### src/rtl/lift_request_scheduler_pkg.sv
// Shared types and helpers for the lift request scheduler.
// Latency: n/a (types, constants and a combinational helper only).
// Backpressure: n/a.
package lift_pkg;

    typedef enum logic [2:0] {
        S_IDLE    = 3'd0,
        S_SELECT  = 3'd1,
        S_DRIVE   = 3'd2,
        S_ARRIVED = 3'd3,
        S_FAULT   = 3'd4
    } state_t;

    typedef enum logic {
        DIR_UP   = 1'b0,
        DIR_DOWN = 1'b1
    } dir_t;

    localparam logic [2:0] FLOOR_G = 3'b001;
    localparam logic [2:0] FLOOR_1 = 3'b010;
    localparam logic [2:0] FLOOR_2 = 3'b100;

    // True when the car position vector names exactly one floor.
    function automatic logic floor_valid(input logic [2:0] pos);
        return (pos == FLOOR_G) || (pos == FLOOR_1) || (pos == FLOOR_2);
    endfunction

    // Nearest pending floor strictly beyond pos in direction d, one-hot; 0 if none.
    function automatic logic [2:0] nearest_pending(input logic [2:0] pend,
                                                   input logic [2:0] pos,
                                                   input dir_t       d);
        logic [2:0] pick;
        pick = 3'b000;
        if (d == DIR_UP) begin
            if (pos == FLOOR_G) begin
                if (pend[1])      pick = FLOOR_1;
                else if (pend[2]) pick = FLOOR_2;
            end else if (pos == FLOOR_1) begin
                if (pend[2])      pick = FLOOR_2;
            end
        end else begin
            if (pos == FLOOR_2) begin
                if (pend[1])      pick = FLOOR_1;
                else if (pend[0]) pick = FLOOR_G;
            end else if (pos == FLOOR_1) begin
                if (pend[0])      pick = FLOOR_G;
            end
        end
        return pick;
    endfunction

endpackage

### src/rtl/lift_request_scheduler_if.sv
// Button, car-position and target signals between the lift environment and the scheduler.
// Latency: n/a (wiring only).
// Backpressure: none; targets are held levels, buttons and position are free-running inputs.
interface lift_request_scheduler_if;
    logic       btn_ground;
    logic       btn_first;
    logic       btn_second;
    logic       curr1;
    logic       curr2;
    logic       curr3;
    logic       idle;
    logic       ground;
    logic       first;
    logic       second;
    logic [2:0] pending;
    logic       busy;
    logic       fault;

    // Environment side: buttons and lift_controller status in, targets out.
    modport master (
        output btn_ground, btn_first, btn_second, curr1, curr2, curr3, idle,
        input  ground, first, second, pending, busy, fault
    );

    // Scheduler side.
    modport slave (
        input  btn_ground, btn_first, btn_second, curr1, curr2, curr3, idle,
        output ground, first, second, pending, busy, fault
    );
endinterface

### src/rtl/lift_request_scheduler_debounce.sv
// Synchronises one raw button and emits a single-cycle pulse when a press is accepted.
// Latency: pulse is seen in the cycle before the edge that completes 2 sync + DEBOUNCE_CYCLES highs.
// Backpressure: none; the pulse is fire-and-forget.
module lift_debounce #(
    parameter int DEBOUNCE_CYCLES = 4
) (
    input  logic clk,
    input  logic rst_n,
    input  logic btn,
    output logic rise
);
    localparam int              CW       = $clog2(DEBOUNCE_CYCLES + 1);
    localparam logic [CW-1:0]   CNT_MAX  = CW'(DEBOUNCE_CYCLES);
    localparam logic [CW-1:0]   CNT_LAST = CW'(DEBOUNCE_CYCLES - 1);

    logic          sync1;
    logic          sync2;
    logic [CW-1:0] cnt;

    // Two-flop synchroniser for the asynchronous button.
    always_ff @(posedge clk or negedge rst_n) begin
        if (!rst_n) begin
            sync1 <= 1'b0;
            sync2 <= 1'b0;
        end else begin
            sync1 <= btn;
            sync2 <= sync1;
        end
    end

    // Count consecutive synced highs; the first low clears, the count parks at its max.
    always_ff @(posedge clk or negedge rst_n) begin
        if (!rst_n) begin
            cnt <= '0;
        end else if (!sync2) begin
            cnt <= '0;
        end else if (cnt != CNT_MAX) begin
            cnt <= cnt + CW'(1);
        end
    end

    // The debounced level turns on when cnt reaches max; pulse on the sample that gets it there.
    assign rise = sync2 && (cnt == CNT_LAST);

endmodule

### src/rtl/lift_request_scheduler.sv
// Debounces call buttons, latches pending requests and dispatches one target floor at a time.
// Latency: press to pending 2+DEBOUNCE_CYCLES cycles; pending to target output 2 cycles.
// Backpressure: none; targets are held while driving, requests on other floors always latch.
module lift_request_scheduler
    import lift_pkg::*;
#(
    parameter int DEBOUNCE_CYCLES = 4,
    parameter int DOOR_CYCLES     = 8,
    parameter int DRIVE_TIMEOUT   = 1024
) (
    input  logic                    clk,
    input  logic                    reset_n,
    lift_request_scheduler_if.slave bus
);
    localparam int               DW        = $clog2(DOOR_CYCLES + 1);
    localparam int               TW        = $clog2(DRIVE_TIMEOUT + 1);
    localparam logic [DW-1:0]    DOOR_LAST = DW'(DOOR_CYCLES - 1);
    localparam logic [TW-1:0]    TO_LAST   = TW'(DRIVE_TIMEOUT - 1);

    logic          rst_meta;
    logic          rst_n;
    logic [2:0]    rise_vec;
    logic [2:0]    curr_vec;
    logic          curr_ok;

    state_t        state, state_nxt;
    dir_t          dir, dir_nxt;
    logic [2:0]    tgt, tgt_nxt;
    logic [2:0]    pending, pending_nxt;
    logic [2:0]    clr_mask;
    logic [2:0]    drop_mask;
    logic [2:0]    sel_fwd;
    logic [2:0]    sel_rev;
    logic [DW-1:0] dwell_cnt;
    logic [TW-1:0] to_cnt;
    logic [2:0]    tgt_out;

    // Reset asserts asynchronously everywhere but releases on a clock edge.
    always_ff @(posedge clk or negedge reset_n) begin
        if (!reset_n) begin
            rst_meta <= 1'b0;
            rst_n    <= 1'b0;
        end else begin
            rst_meta <= 1'b1;
            rst_n    <= rst_meta;
        end
    end

    lift_debounce #(.DEBOUNCE_CYCLES(DEBOUNCE_CYCLES)) u_deb_g (
        .clk(clk), .rst_n(rst_n), .btn(bus.btn_ground), .rise(rise_vec[0]));
    lift_debounce #(.DEBOUNCE_CYCLES(DEBOUNCE_CYCLES)) u_deb_1 (
        .clk(clk), .rst_n(rst_n), .btn(bus.btn_first),  .rise(rise_vec[1]));
    lift_debounce #(.DEBOUNCE_CYCLES(DEBOUNCE_CYCLES)) u_deb_2 (
        .clk(clk), .rst_n(rst_n), .btn(bus.btn_second), .rise(rise_vec[2]));

    assign curr_vec = {bus.curr3, bus.curr2, bus.curr1};
    assign curr_ok  = floor_valid(curr_vec);
    assign sel_fwd  = nearest_pending(pending, curr_vec, dir);
    assign sel_rev  = nearest_pending(pending, curr_vec, (dir == DIR_UP) ? DIR_DOWN : DIR_UP);

    // State, direction, target and pending registers.
    always_ff @(posedge clk or negedge rst_n) begin
        if (!rst_n) begin
            state   <= S_IDLE;
            dir     <= DIR_UP;
            tgt     <= 3'b000;
            pending <= 3'b000;
        end else begin
            state   <= state_nxt;
            dir     <= dir_nxt;
            tgt     <= tgt_nxt;
            pending <= pending_nxt;
        end
    end

    // Next-state, target selection and pending set/clear.
    always_comb begin
        state_nxt = state;
        dir_nxt   = dir;
        tgt_nxt   = tgt;
        clr_mask  = 3'b000;
        drop_mask = 3'b000;
        case (state)
            S_IDLE: begin
                if ((pending != 3'b000) && curr_ok) state_nxt = S_SELECT;
            end
            S_SELECT: begin
                if (curr_ok) begin
                    if ((pending & curr_vec) != 3'b000) begin
                        // Already at a requested floor: open the door without driving.
                        tgt_nxt   = curr_vec;
                        clr_mask  = curr_vec;
                        state_nxt = S_ARRIVED;
                    end else if (sel_fwd != 3'b000) begin
                        tgt_nxt   = sel_fwd;
                        state_nxt = S_DRIVE;
                    end else begin
                        dir_nxt   = (dir == DIR_UP) ? DIR_DOWN : DIR_UP;
                        tgt_nxt   = sel_rev;
                        state_nxt = S_DRIVE;
                    end
                end
            end
            S_DRIVE: begin
                if (bus.idle && (curr_vec == tgt)) begin
                    clr_mask  = tgt;
                    state_nxt = S_ARRIVED;
                end else if (to_cnt == TO_LAST) begin
                    state_nxt = S_FAULT;
                end
            end
            S_ARRIVED: begin
                // Door is open at tgt: presses there are meaningless.
                drop_mask = tgt;
                if (dwell_cnt == DOOR_LAST) state_nxt = S_IDLE;
            end
            S_FAULT: begin
                state_nxt = S_FAULT;
            end
            default: begin
                state_nxt = S_IDLE;
            end
        endcase
        pending_nxt = (pending | (rise_vec & ~drop_mask)) & ~clr_mask;
    end

    // Door dwell and drive timeout counters restart on every entry to their state.
    always_ff @(posedge clk or negedge rst_n) begin
        if (!rst_n) begin
            dwell_cnt <= '0;
            to_cnt    <= '0;
        end else begin
            dwell_cnt <= (state == S_ARRIVED) ? dwell_cnt + DW'(1) : '0;
            to_cnt    <= (state == S_DRIVE)   ? to_cnt + TW'(1)    : '0;
        end
    end

    assign tgt_out     = (state == S_DRIVE) ? tgt : 3'b000;
    assign bus.ground  = tgt_out[0];
    assign bus.first   = tgt_out[1];
    assign bus.second  = tgt_out[2];
    assign bus.pending = pending;
    assign bus.busy    = (state != S_IDLE);
    assign bus.fault   = (state == S_FAULT);

endmodule

### src/flat_wrapper.sv
// flat-port wrapper written by rule: the top's interface ports become plain ports
module lift_request_scheduler_flat import lift_pkg::*;
#(
    parameter int DEBOUNCE_CYCLES = 4,
    parameter int DOOR_CYCLES     = 8,
    parameter int DRIVE_TIMEOUT   = 1024
)
  (clk, reset_n, bus_btn_ground, bus_btn_first, bus_btn_second, bus_curr1, bus_curr2, bus_curr3, bus_idle, bus_ground, bus_first, bus_second, bus_pending, bus_busy, bus_fault);
  lift_request_scheduler_if bus_i ();
  input  logic clk;
  input  logic reset_n;
  input wire logic [$bits(bus_i.btn_ground)-1:0] bus_btn_ground;
  input wire logic [$bits(bus_i.btn_first)-1:0] bus_btn_first;
  input wire logic [$bits(bus_i.btn_second)-1:0] bus_btn_second;
  input wire logic [$bits(bus_i.curr1)-1:0] bus_curr1;
  input wire logic [$bits(bus_i.curr2)-1:0] bus_curr2;
  input wire logic [$bits(bus_i.curr3)-1:0] bus_curr3;
  input wire logic [$bits(bus_i.idle)-1:0] bus_idle;
  output wire logic [$bits(bus_i.ground)-1:0] bus_ground;
  output wire logic [$bits(bus_i.first)-1:0] bus_first;
  output wire logic [$bits(bus_i.second)-1:0] bus_second;
  output wire logic [$bits(bus_i.pending)-1:0] bus_pending;
  output wire logic [$bits(bus_i.busy)-1:0] bus_busy;
  output wire logic [$bits(bus_i.fault)-1:0] bus_fault;
  assign bus_i.btn_ground = bus_btn_ground;
  assign bus_i.btn_first = bus_btn_first;
  assign bus_i.btn_second = bus_btn_second;
  assign bus_i.curr1 = bus_curr1;
  assign bus_i.curr2 = bus_curr2;
  assign bus_i.curr3 = bus_curr3;
  assign bus_i.idle = bus_idle;
  assign bus_ground = bus_i.ground;
  assign bus_first = bus_i.first;
  assign bus_second = bus_i.second;
  assign bus_pending = bus_i.pending;
  assign bus_busy = bus_i.busy;
  assign bus_fault = bus_i.fault;
  lift_request_scheduler #(.DEBOUNCE_CYCLES(DEBOUNCE_CYCLES), .DOOR_CYCLES(DOOR_CYCLES), .DRIVE_TIMEOUT(DRIVE_TIMEOUT)) u_core (.clk(clk), .reset_n(reset_n), .bus(bus_i));
endmodule
### config.mk
export PLATFORM = asap7
export DESIGN_NAME = lift_request_scheduler_flat
export DESIGN_NICKNAME = d
export VERILOG_FILES = /design/src/rtl/lift_request_scheduler_pkg.sv /design/src/rtl/lift_request_scheduler_if.sv /design/src/rtl/lift_request_scheduler_debounce.sv /design/src/rtl/lift_request_scheduler.sv /design/src/flat_wrapper.sv
export SDC_FILE = /design/constraint.sdc
export NUM_CORES = 1
export LEC_CHECK = 0
export BUFFER_PORTS_ARGS = -buffer_cell BUFx2_ASAP7_75t_R
export CORE_ASPECT_RATIO = 0.75
export CORE_MARGIN = 1
export CORE_UTILIZATION = 60
export CORNER = TC
export DETAILED_ROUTE_END_ITERATION = 7
export GPL_TIMING_DRIVEN = 0
export PLACE_DENSITY = 0.81
export SYNTH_ARGS = -nofsm -noshare
export SYNTH_HDL_FRONTEND = slang
export SYNTH_SLANG_ARGS = --single-unit
### constraint.sdc
# times in ps, capacitances in fF
create_clock -name clk -period 340 [get_ports clk]
set_input_delay 0 -clock clk [delete_from_list [all_inputs] [get_ports clk]]
set_output_delay 0 -clock clk [all_outputs]
set_load 2 [all_outputs]
==> results of run 1 <==
-- logic make-up after synthesis --
kind of cell	synth area share
AO/OA/AOI/OAI	0.1475
XOR/XNOR	0.05938
buffers and inverters	0.05398
flip-flops	0.4912
other	0.001350
AND/OR/NAND/NOR	0.2465
-- layer usage --
layer | part of all wire | wire [um] | track usage | vias up
M1 | - | - | - | 873
M7 | 0 | 0 | 0 | -
M6 | 0 | 0 | 0 | 0
M2 | 0.37 | 202 | 0.1835 | 1212
M5 | 0.017 | 9 | 0.01797 | 0
M4 | 0.11 | 59 | 0.02899 | 12
M3 | 0.50 | 270 | 0.1623 | 139
-- worst max path at each step --
stage	slack, ps	to	cells after the start	from
floorplan	42	u_core.state[2]	5	u_core.to_cnt[0]
global placement	31	u_core.state[2]	5	u_core.to_cnt[0]
detailed placement	28	u_core.state[2]	5	u_core.to_cnt[0]
finish	22	u_core.state[1]	5	u_core.to_cnt[0]
CTS	23	u_core.state[1]	5	u_core.to_cnt[0]
global route	15	u_core.state[1]	5	u_core.to_cnt[0]
-- sequential cells by signal (all words and copies together), names as in the netlist --
signal / count
u_core.u_deb_2.sync1: 1
u_core.rst_n: 1
u_core.u_deb_1.sync1: 1
u_core.u_deb_2.cnt: 3
u_core.tgt: 3
u_core.bus.pending: 3
u_core.state: 3
u_core.u_deb_g.cnt: 3
u_core.u_deb_1.sync2: 1
u_core.dwell_cnt: 4
u_core.rst_meta: 1
u_core.to_cnt: 11
u_core.dir: 1
u_core.u_deb_1.cnt: 3
u_core.u_deb_g.sync2: 1
u_core.u_deb_g.sync1: 1
u_core.u_deb_2.sync2: 1
-- where the power goes --
| part | total (W) | leakage, nW | switching [W] | internal [W] |
|---|---|---|---|---|
| clock | 0.0000764 | 0.733 | 0.0000491 | 0.0000274 |
| sequential | 0.000173 | 6.67 | 0.0000317 | 0.000142 |
| combinational | 0.000201 | 17.9 | 0.000102 | 0.0000987 |
| total | 0.000450 | 25.3 | 0.000183 | 0.000268 |
-- through the flow --
step	total power, W	std cells
3_3_place_gp	0.0003696	321
6_report	0.0004502	349
4_1_cts	0.0004495	349
3_5_place_dp	0.0003730	323
2_1_floorplan	0.0003404	260
5_1_grt	0.0004650	349
-- cell usage after synthesis --
cell	n	area (um2)
DFFASRHQNx1	42	15.92
INVx1	30	1.312
AND3x1	20	1.750
AND2x2	17	1.487
OR3x1	16	1.400
OAI21x1	13	1.516
XOR2x2	11	1.764
NAND2x1	9	0.7873
AO21x1	8	0.6998
BUFx2	6	0.4374
OA21x2	6	0.6124
OR4x1	6	0.6124
AND4x1	5	0.5103
OA211x2	5	0.5832
OR2x2	5	0.4374
OR5x1	4	0.4666
NOR2x1	3	0.2624
AO221x1	2	0.2916
AOI221x1	2	0.4082
AND5x1	1	0.1166
AO31x2	1	0.2333
AOI21x1	1	0.1166
AOI22x1	1	0.1458
NAND3x1	1	0.1604
OA222x2	1	0.1750
TIEHIx1	1	0.04374
XNOR2x2	1	0.1604
-- tightest hold or removal path: stages --
cell and delay, ps:
BUFx2 13, BUFx2 15, BUFx2 15, BUFx2 15
BUFx2 16, BUFx2 18
-- area by class of cell --
| type | count | area, um2 | share of cell area |
|---|---|---|---|
| multi-input cells | 139 | 14.70 | 0.3765 |
| inverters | 30 | 1.312 | 0.03362 |
| clock buffers | 6 | 0.5395 | 0.01382 |
| repair buffers | 35 | 2.756 | 0.07060 |
| clock inverters | 2 | 0.1458 | 0.003736 |
| tie cells | 43 | 1.881 | 0.04819 |
| well taps | 46 | 1.341 | 0.03437 |
| plain buffers | 6 | 0.4374 | 0.01121 |
| flip-flops and latches | 42 | 15.92 | 0.4079 |
-- what timing repair did --
action / in CTS / in global routing
setup endpoints to repair: 0 / 0
hold buffers: 18 / 0
hold endpoints to repair: 6 / 0
==> results.md, run 1 <==
- Largest net degree at the start of global routing: 17
- CP peak stage delay: 83 ps
- Largest delay share family, worst path: simple AND/OR/NAND/NOR gates
- Die area: 87.72 um2
- Most frequent cells in the layout: 44 x BUFx2, 43 x TIEHIx1, 42 x DFFASRHQNx1
- Critical path buffers and inverters: 0
- Root buffer cell: BUFx2
- Detailed Routing Iterations Pass 1: 3
- PwrDens: 11540 nW/um2
- Filler Cell Count: 271
- Final setup margin: 21.59 ps
- Max frequency: 3.141 GHz
- Clock Tree Buf Depth: 2
- Post-place setup slack: 28.50 ps
- Crit-path max FO: 6
- Final setup vio count: 0
- Total GRT Usage: 0.08022
- Worst ir drop on vdd: 4.192 mV
- CP Launch Type: flip-flop
- CTS sink cnt: 42
- Vias: 2236
- DRC viols: 0
- Status: finished clean
- Flop-to-flop setup slack: 22 ps
- GPL Wtd Cong: 0.5161
- # H-tree levels: 2
- Final Util: 0.7461
- TritonCTS clock tree: built
- Initial Utilization: 0.6196
- Final period util: 0.9365
- Crit end category: flip-flop
- Clk_skew: 6.639 ps
- Worst relative slew slack: 0.6438
- Final hold vios: 0
- Share of cells above drive strength 1: 0.3168
- Worst skew pair latency: 56 ps
- Synth Area per Inst: 0.1487 um2
- First-pass GRT wire length: 915 um
- Commonest non-fill, non-tap cell in the layout: BUFx2
- Vias in the first global route: 2115
- Post-CTS Setup Bufs: 0
- Worst R2R Start: u_core.to_cnt[0]
- Syn Std Cell Area: 32.41 um2
- Clock Pin Slew Worst Setup and Hold Paths: 42 ps
- Grt ovf: 0
- Critical-path top delay cell: DFFASRHQNx1
- Routed length per instance: 1.550 um
- Yosys cell types: 27
- HP Class: input port to asynchronous set/reset pin
- Row cnt: 23
- Nets: 311
- Data arrival, critical path: 370 ps
- Worst slew pin tran: 114.0 ps
- Synthesized flop and latch total: 42
- Inserted Clock Buffers: 5
- Worst r2r dst: u_core.state[1]
- Crit path required time: 391 ps
- Core area: 52.31 um2
- Routed Wire Length: 541 um
- Layout area overhead: 20.42%
- DR vias/cell: 6.407
- CP cell instances: OR5x1 > OR5x1 > OR3x1 > AO221x1 > OA21x2
- Die width: 10.49 um
- Ant diodes: 0
- Cell repeated most along the worst path: OR5x1
- Synth Instances: 218
- RSZ-0062 raised after global routing: no
- Max Slew Vio Count: 0
- Sequential area share after synthesis: 0.4912
- Num ports: 17
- Post_cts resized: 0
- R2R cell count: 5
- Die H: 8.365 um
- P_leak: 25.27 nW
- Final ANT Viol Nets: 0
- Buffers on Ports: 15
- 1st-iter DRT viols: 28
- Post-Route Setup TNS: 0 ps
- WHS: 3.587 ps
- DP Area: 37.03 um2
- DPL Wire Length: 399.7 um
- Period minus WS final: 318.4 ps
- # Max-Cap Violations: 0
- Crit Path Class: flip-flop to flip-flop
- Final Instance Area: 39.03 um2
- Ys Warns: 1
(Power assumes the default switching activity.)
==> run 2: changes to the inputs <==
--- a/config.mk
+++ b/config.mk
@@ -12,6 +12,7 @@
 export CORNER = TC
 export DETAILED_ROUTE_END_ITERATION = 7
 export GPL_TIMING_DRIVEN = 0
+export MAX_ROUTING_LAYER = M5
 export PLACE_DENSITY = 0.81
 export SYNTH_ARGS = -nofsm -noshare
 export SYNTH_HDL_FRONTEND = slang
==> run 2 against run 1 <==
  * Die area is the same
  * Worst setup slack gained 1.5 ps
  * Total power shrank 0.15%
  * Final area is the same
==> results.md, run 2 (synthesized netlist as in run 1, its figures left out) <==
- Sw Ratio: 0.4048
- DP Area: 37.03 um2
- Worst R2R Start: u_core.to_cnt[0]
- GPL Wtd Cong: 0.5377
- Total GRT Usage: 0.1049
- P_leak: 25.27 nW
- 1st-iter DRT viols: 45
- Status: finished clean
- Top reg by flops: u_core.to_cnt
- Clock Pin Slew Worst Setup and Hold Paths: 41 ps
- Critical path endpoint: u_core.state[1]
- First-pass GRT wire length: 913 um
- Flop-to-flop setup slack: 23 ps
- Crit-path max FO: 6
- TritonCTS clock tree: built
- Critical Path Source: u_core.to_cnt[0]
- PwrDens: 11520 nW/um2
- Max reg flops: 11
- Ant diodes: 0
- Internal: 0.0002676 W
- Crit Path Class: flip-flop to flip-flop
- Vias: 2237
- Worst skew pair latency: 55 ps
- Row cnt: 23
- Inserted Clock Buffers: 5
- Max Slew Vio Count: 0
- # Max-Cap Violations: 0
- Final Instance Area: 39.03 um2
- Clock network fraction of total power: 0.169
- Die H: 8.365 um
- Routed Wire Length: 538 um
- Clk_skew: 5.807 ps
- Core area: 52.31 um2
- Sequential power share: 0.385
- Final setup vio count: 0
- DPL Wire Length: 399.7 um
- Root buffer cell: BUFx2
- Most frequent cells in the layout: 44 x BUFx2, 43 x TIEHIx1, 42 x DFFASRHQNx1
- R2R cell count: 5
- DR vias/cell: 6.410
- Max frequency: 3.156 GHz
- Worst slew pin tran: 113.2 ps
- CTS sink cnt: 42
- Layout area overhead: 20.42%
- Top Registers: u_core.to_cnt: 11 flops, u_core.dwell_cnt: 4 flops
- Sw power: 0.0001820 W
- Die width: 10.49 um
- Largest net degree at the start of global routing: 17
- Crit path required time: 392 ps
- Worst r2r dst: u_core.state[1]
- Total power: 0.0004496 W
- HP Class: input port to asynchronous set/reset pin
- Data arrival, critical path: 369 ps
- Routed length per instance: 1.542 um
- Detailed Routing Iterations Pass 1: 3
- Initial Utilization: 0.6196
- RSZ-0062 raised after global routing: no
- Nets: 311
- Combinational share of power: 0.446
- Clock Tree Buf Depth: 2
- # H-tree levels: 2
- CP cell instances: OR5x1 > OR5x1 > OR3x1 > AO221x1 > OA21x2
- Num ports: 17
- Final period util: 0.9321
- Post-CTS Setup Bufs: 0
- Critical-path top delay cell: DFFASRHQNx1
- Worst ir drop on vdd: 4.176 mV
- Period minus WS final: 316.9 ps
- CP peak stage delay: 83 ps
- Commonest non-fill, non-tap cell in the layout: BUFx2
- Cell repeated most along the worst path: OR5x1
- Final hold vios: 0
- DRC viols: 0
- Die area: 87.72 um2
- Grt ovf: 0
- Worst relative slew slack: 0.6463
- Buffers on Ports: 15
- Share of cells above drive strength 1: 0.3168
- Crit end category: flip-flop
- Vias in the first global route: 2124
- Final ANT Viol Nets: 0
- Final Util: 0.7461
- CP Launch Type: flip-flop
- Post-Route Setup TNS: 0 ps
[run 2: cell counts in the layout (fill, tap and decap cells not counted)]
Identical to the previous run, type by type.
[run 2: final cells by class]
cell class | instances | area (um2)
clock buffers | 6 | 0.5395
fillers | 271 | 13.28
repair buffers | 35 | 2.756
plain buffers | 6 | 0.4374
flip-flops and latches | 42 | 15.92
tie cells | 43 | 1.881
multi-input cells | 139 | 14.70
clock inverters | 2 | 0.1458
inverters | 30 | 1.312
well taps | 46 | 1.341
[run 2: power by group through the flow]
| stage | registers (W) | clock network, W | logic, W |
|---|---|---|---|
| after CTS | 0.000173 | 0.0000766 | 0.000200 |
| after floorplan | 0.000172 | 0 | 0.000169 |
| after global placement | 0.000176 | 0 | 0.000194 |
| after global routing | 0.000175 | 0.0000801 | 0.000210 |
| final | 0.000173 | 0.0000761 | 0.000200 |
| after detailed placement | 0.000177 | 0 | 0.000196 |
[run 2: per-stage QoR]
step           setup slack, ps  instances  hold WS, ps
2_1_floorplan            41.53        260       -21.16
3_3_place_gp             30.81        321       -7.654
3_5_place_dp             28.47        323       -7.312
4_1_cts                  23.18        349        2.184
5_1_grt                  15.47        349        3.046
6_report                 23.10        349        4.447
[run 2: timing repair]
| action | in CTS | in global routing |
|---|---|---|
| hold endpoints to repair | 6 | 0 |
| gates resized for setup | 0 | 0 |
| hold buffers | 18 | 0 |
[run 2: worst min path at each step]
stage / startpoint / endpoint / slack [ps]
after global routing: reset_n / u_core.rst_n / 3
after global placement: reset_n / u_core.rst_meta / -8
after CTS: reset_n / u_core.rst_n / 2
after detailed placement: reset_n / u_core.rst_n / -7
final: reset_n / u_core.rst_n / 4
after floorplan: reset_n / u_core.rst_meta / -21
[run 2: worst max-delay path, delay by kind of cell, from the launching register on]
kind | cells | cell delay, ps
AO/OA/AOI/OAI | 2 | 52
AND/OR/NAND/NOR | 3 | 177
flip-flops | 1 | 83
[run 2: routing by layer]
layer | wire length [um] | share of wire | GRT usage
M5 | 8 | 0.015 | 0.01847
M6 | 0 | 0 | -
M7 | 0 | 0 | -
M4 | 53 | 0.099 | 0.02393
M3 | 275 | 0.51 | 0.1627
M2 | 200 | 0.37 | 0.1878
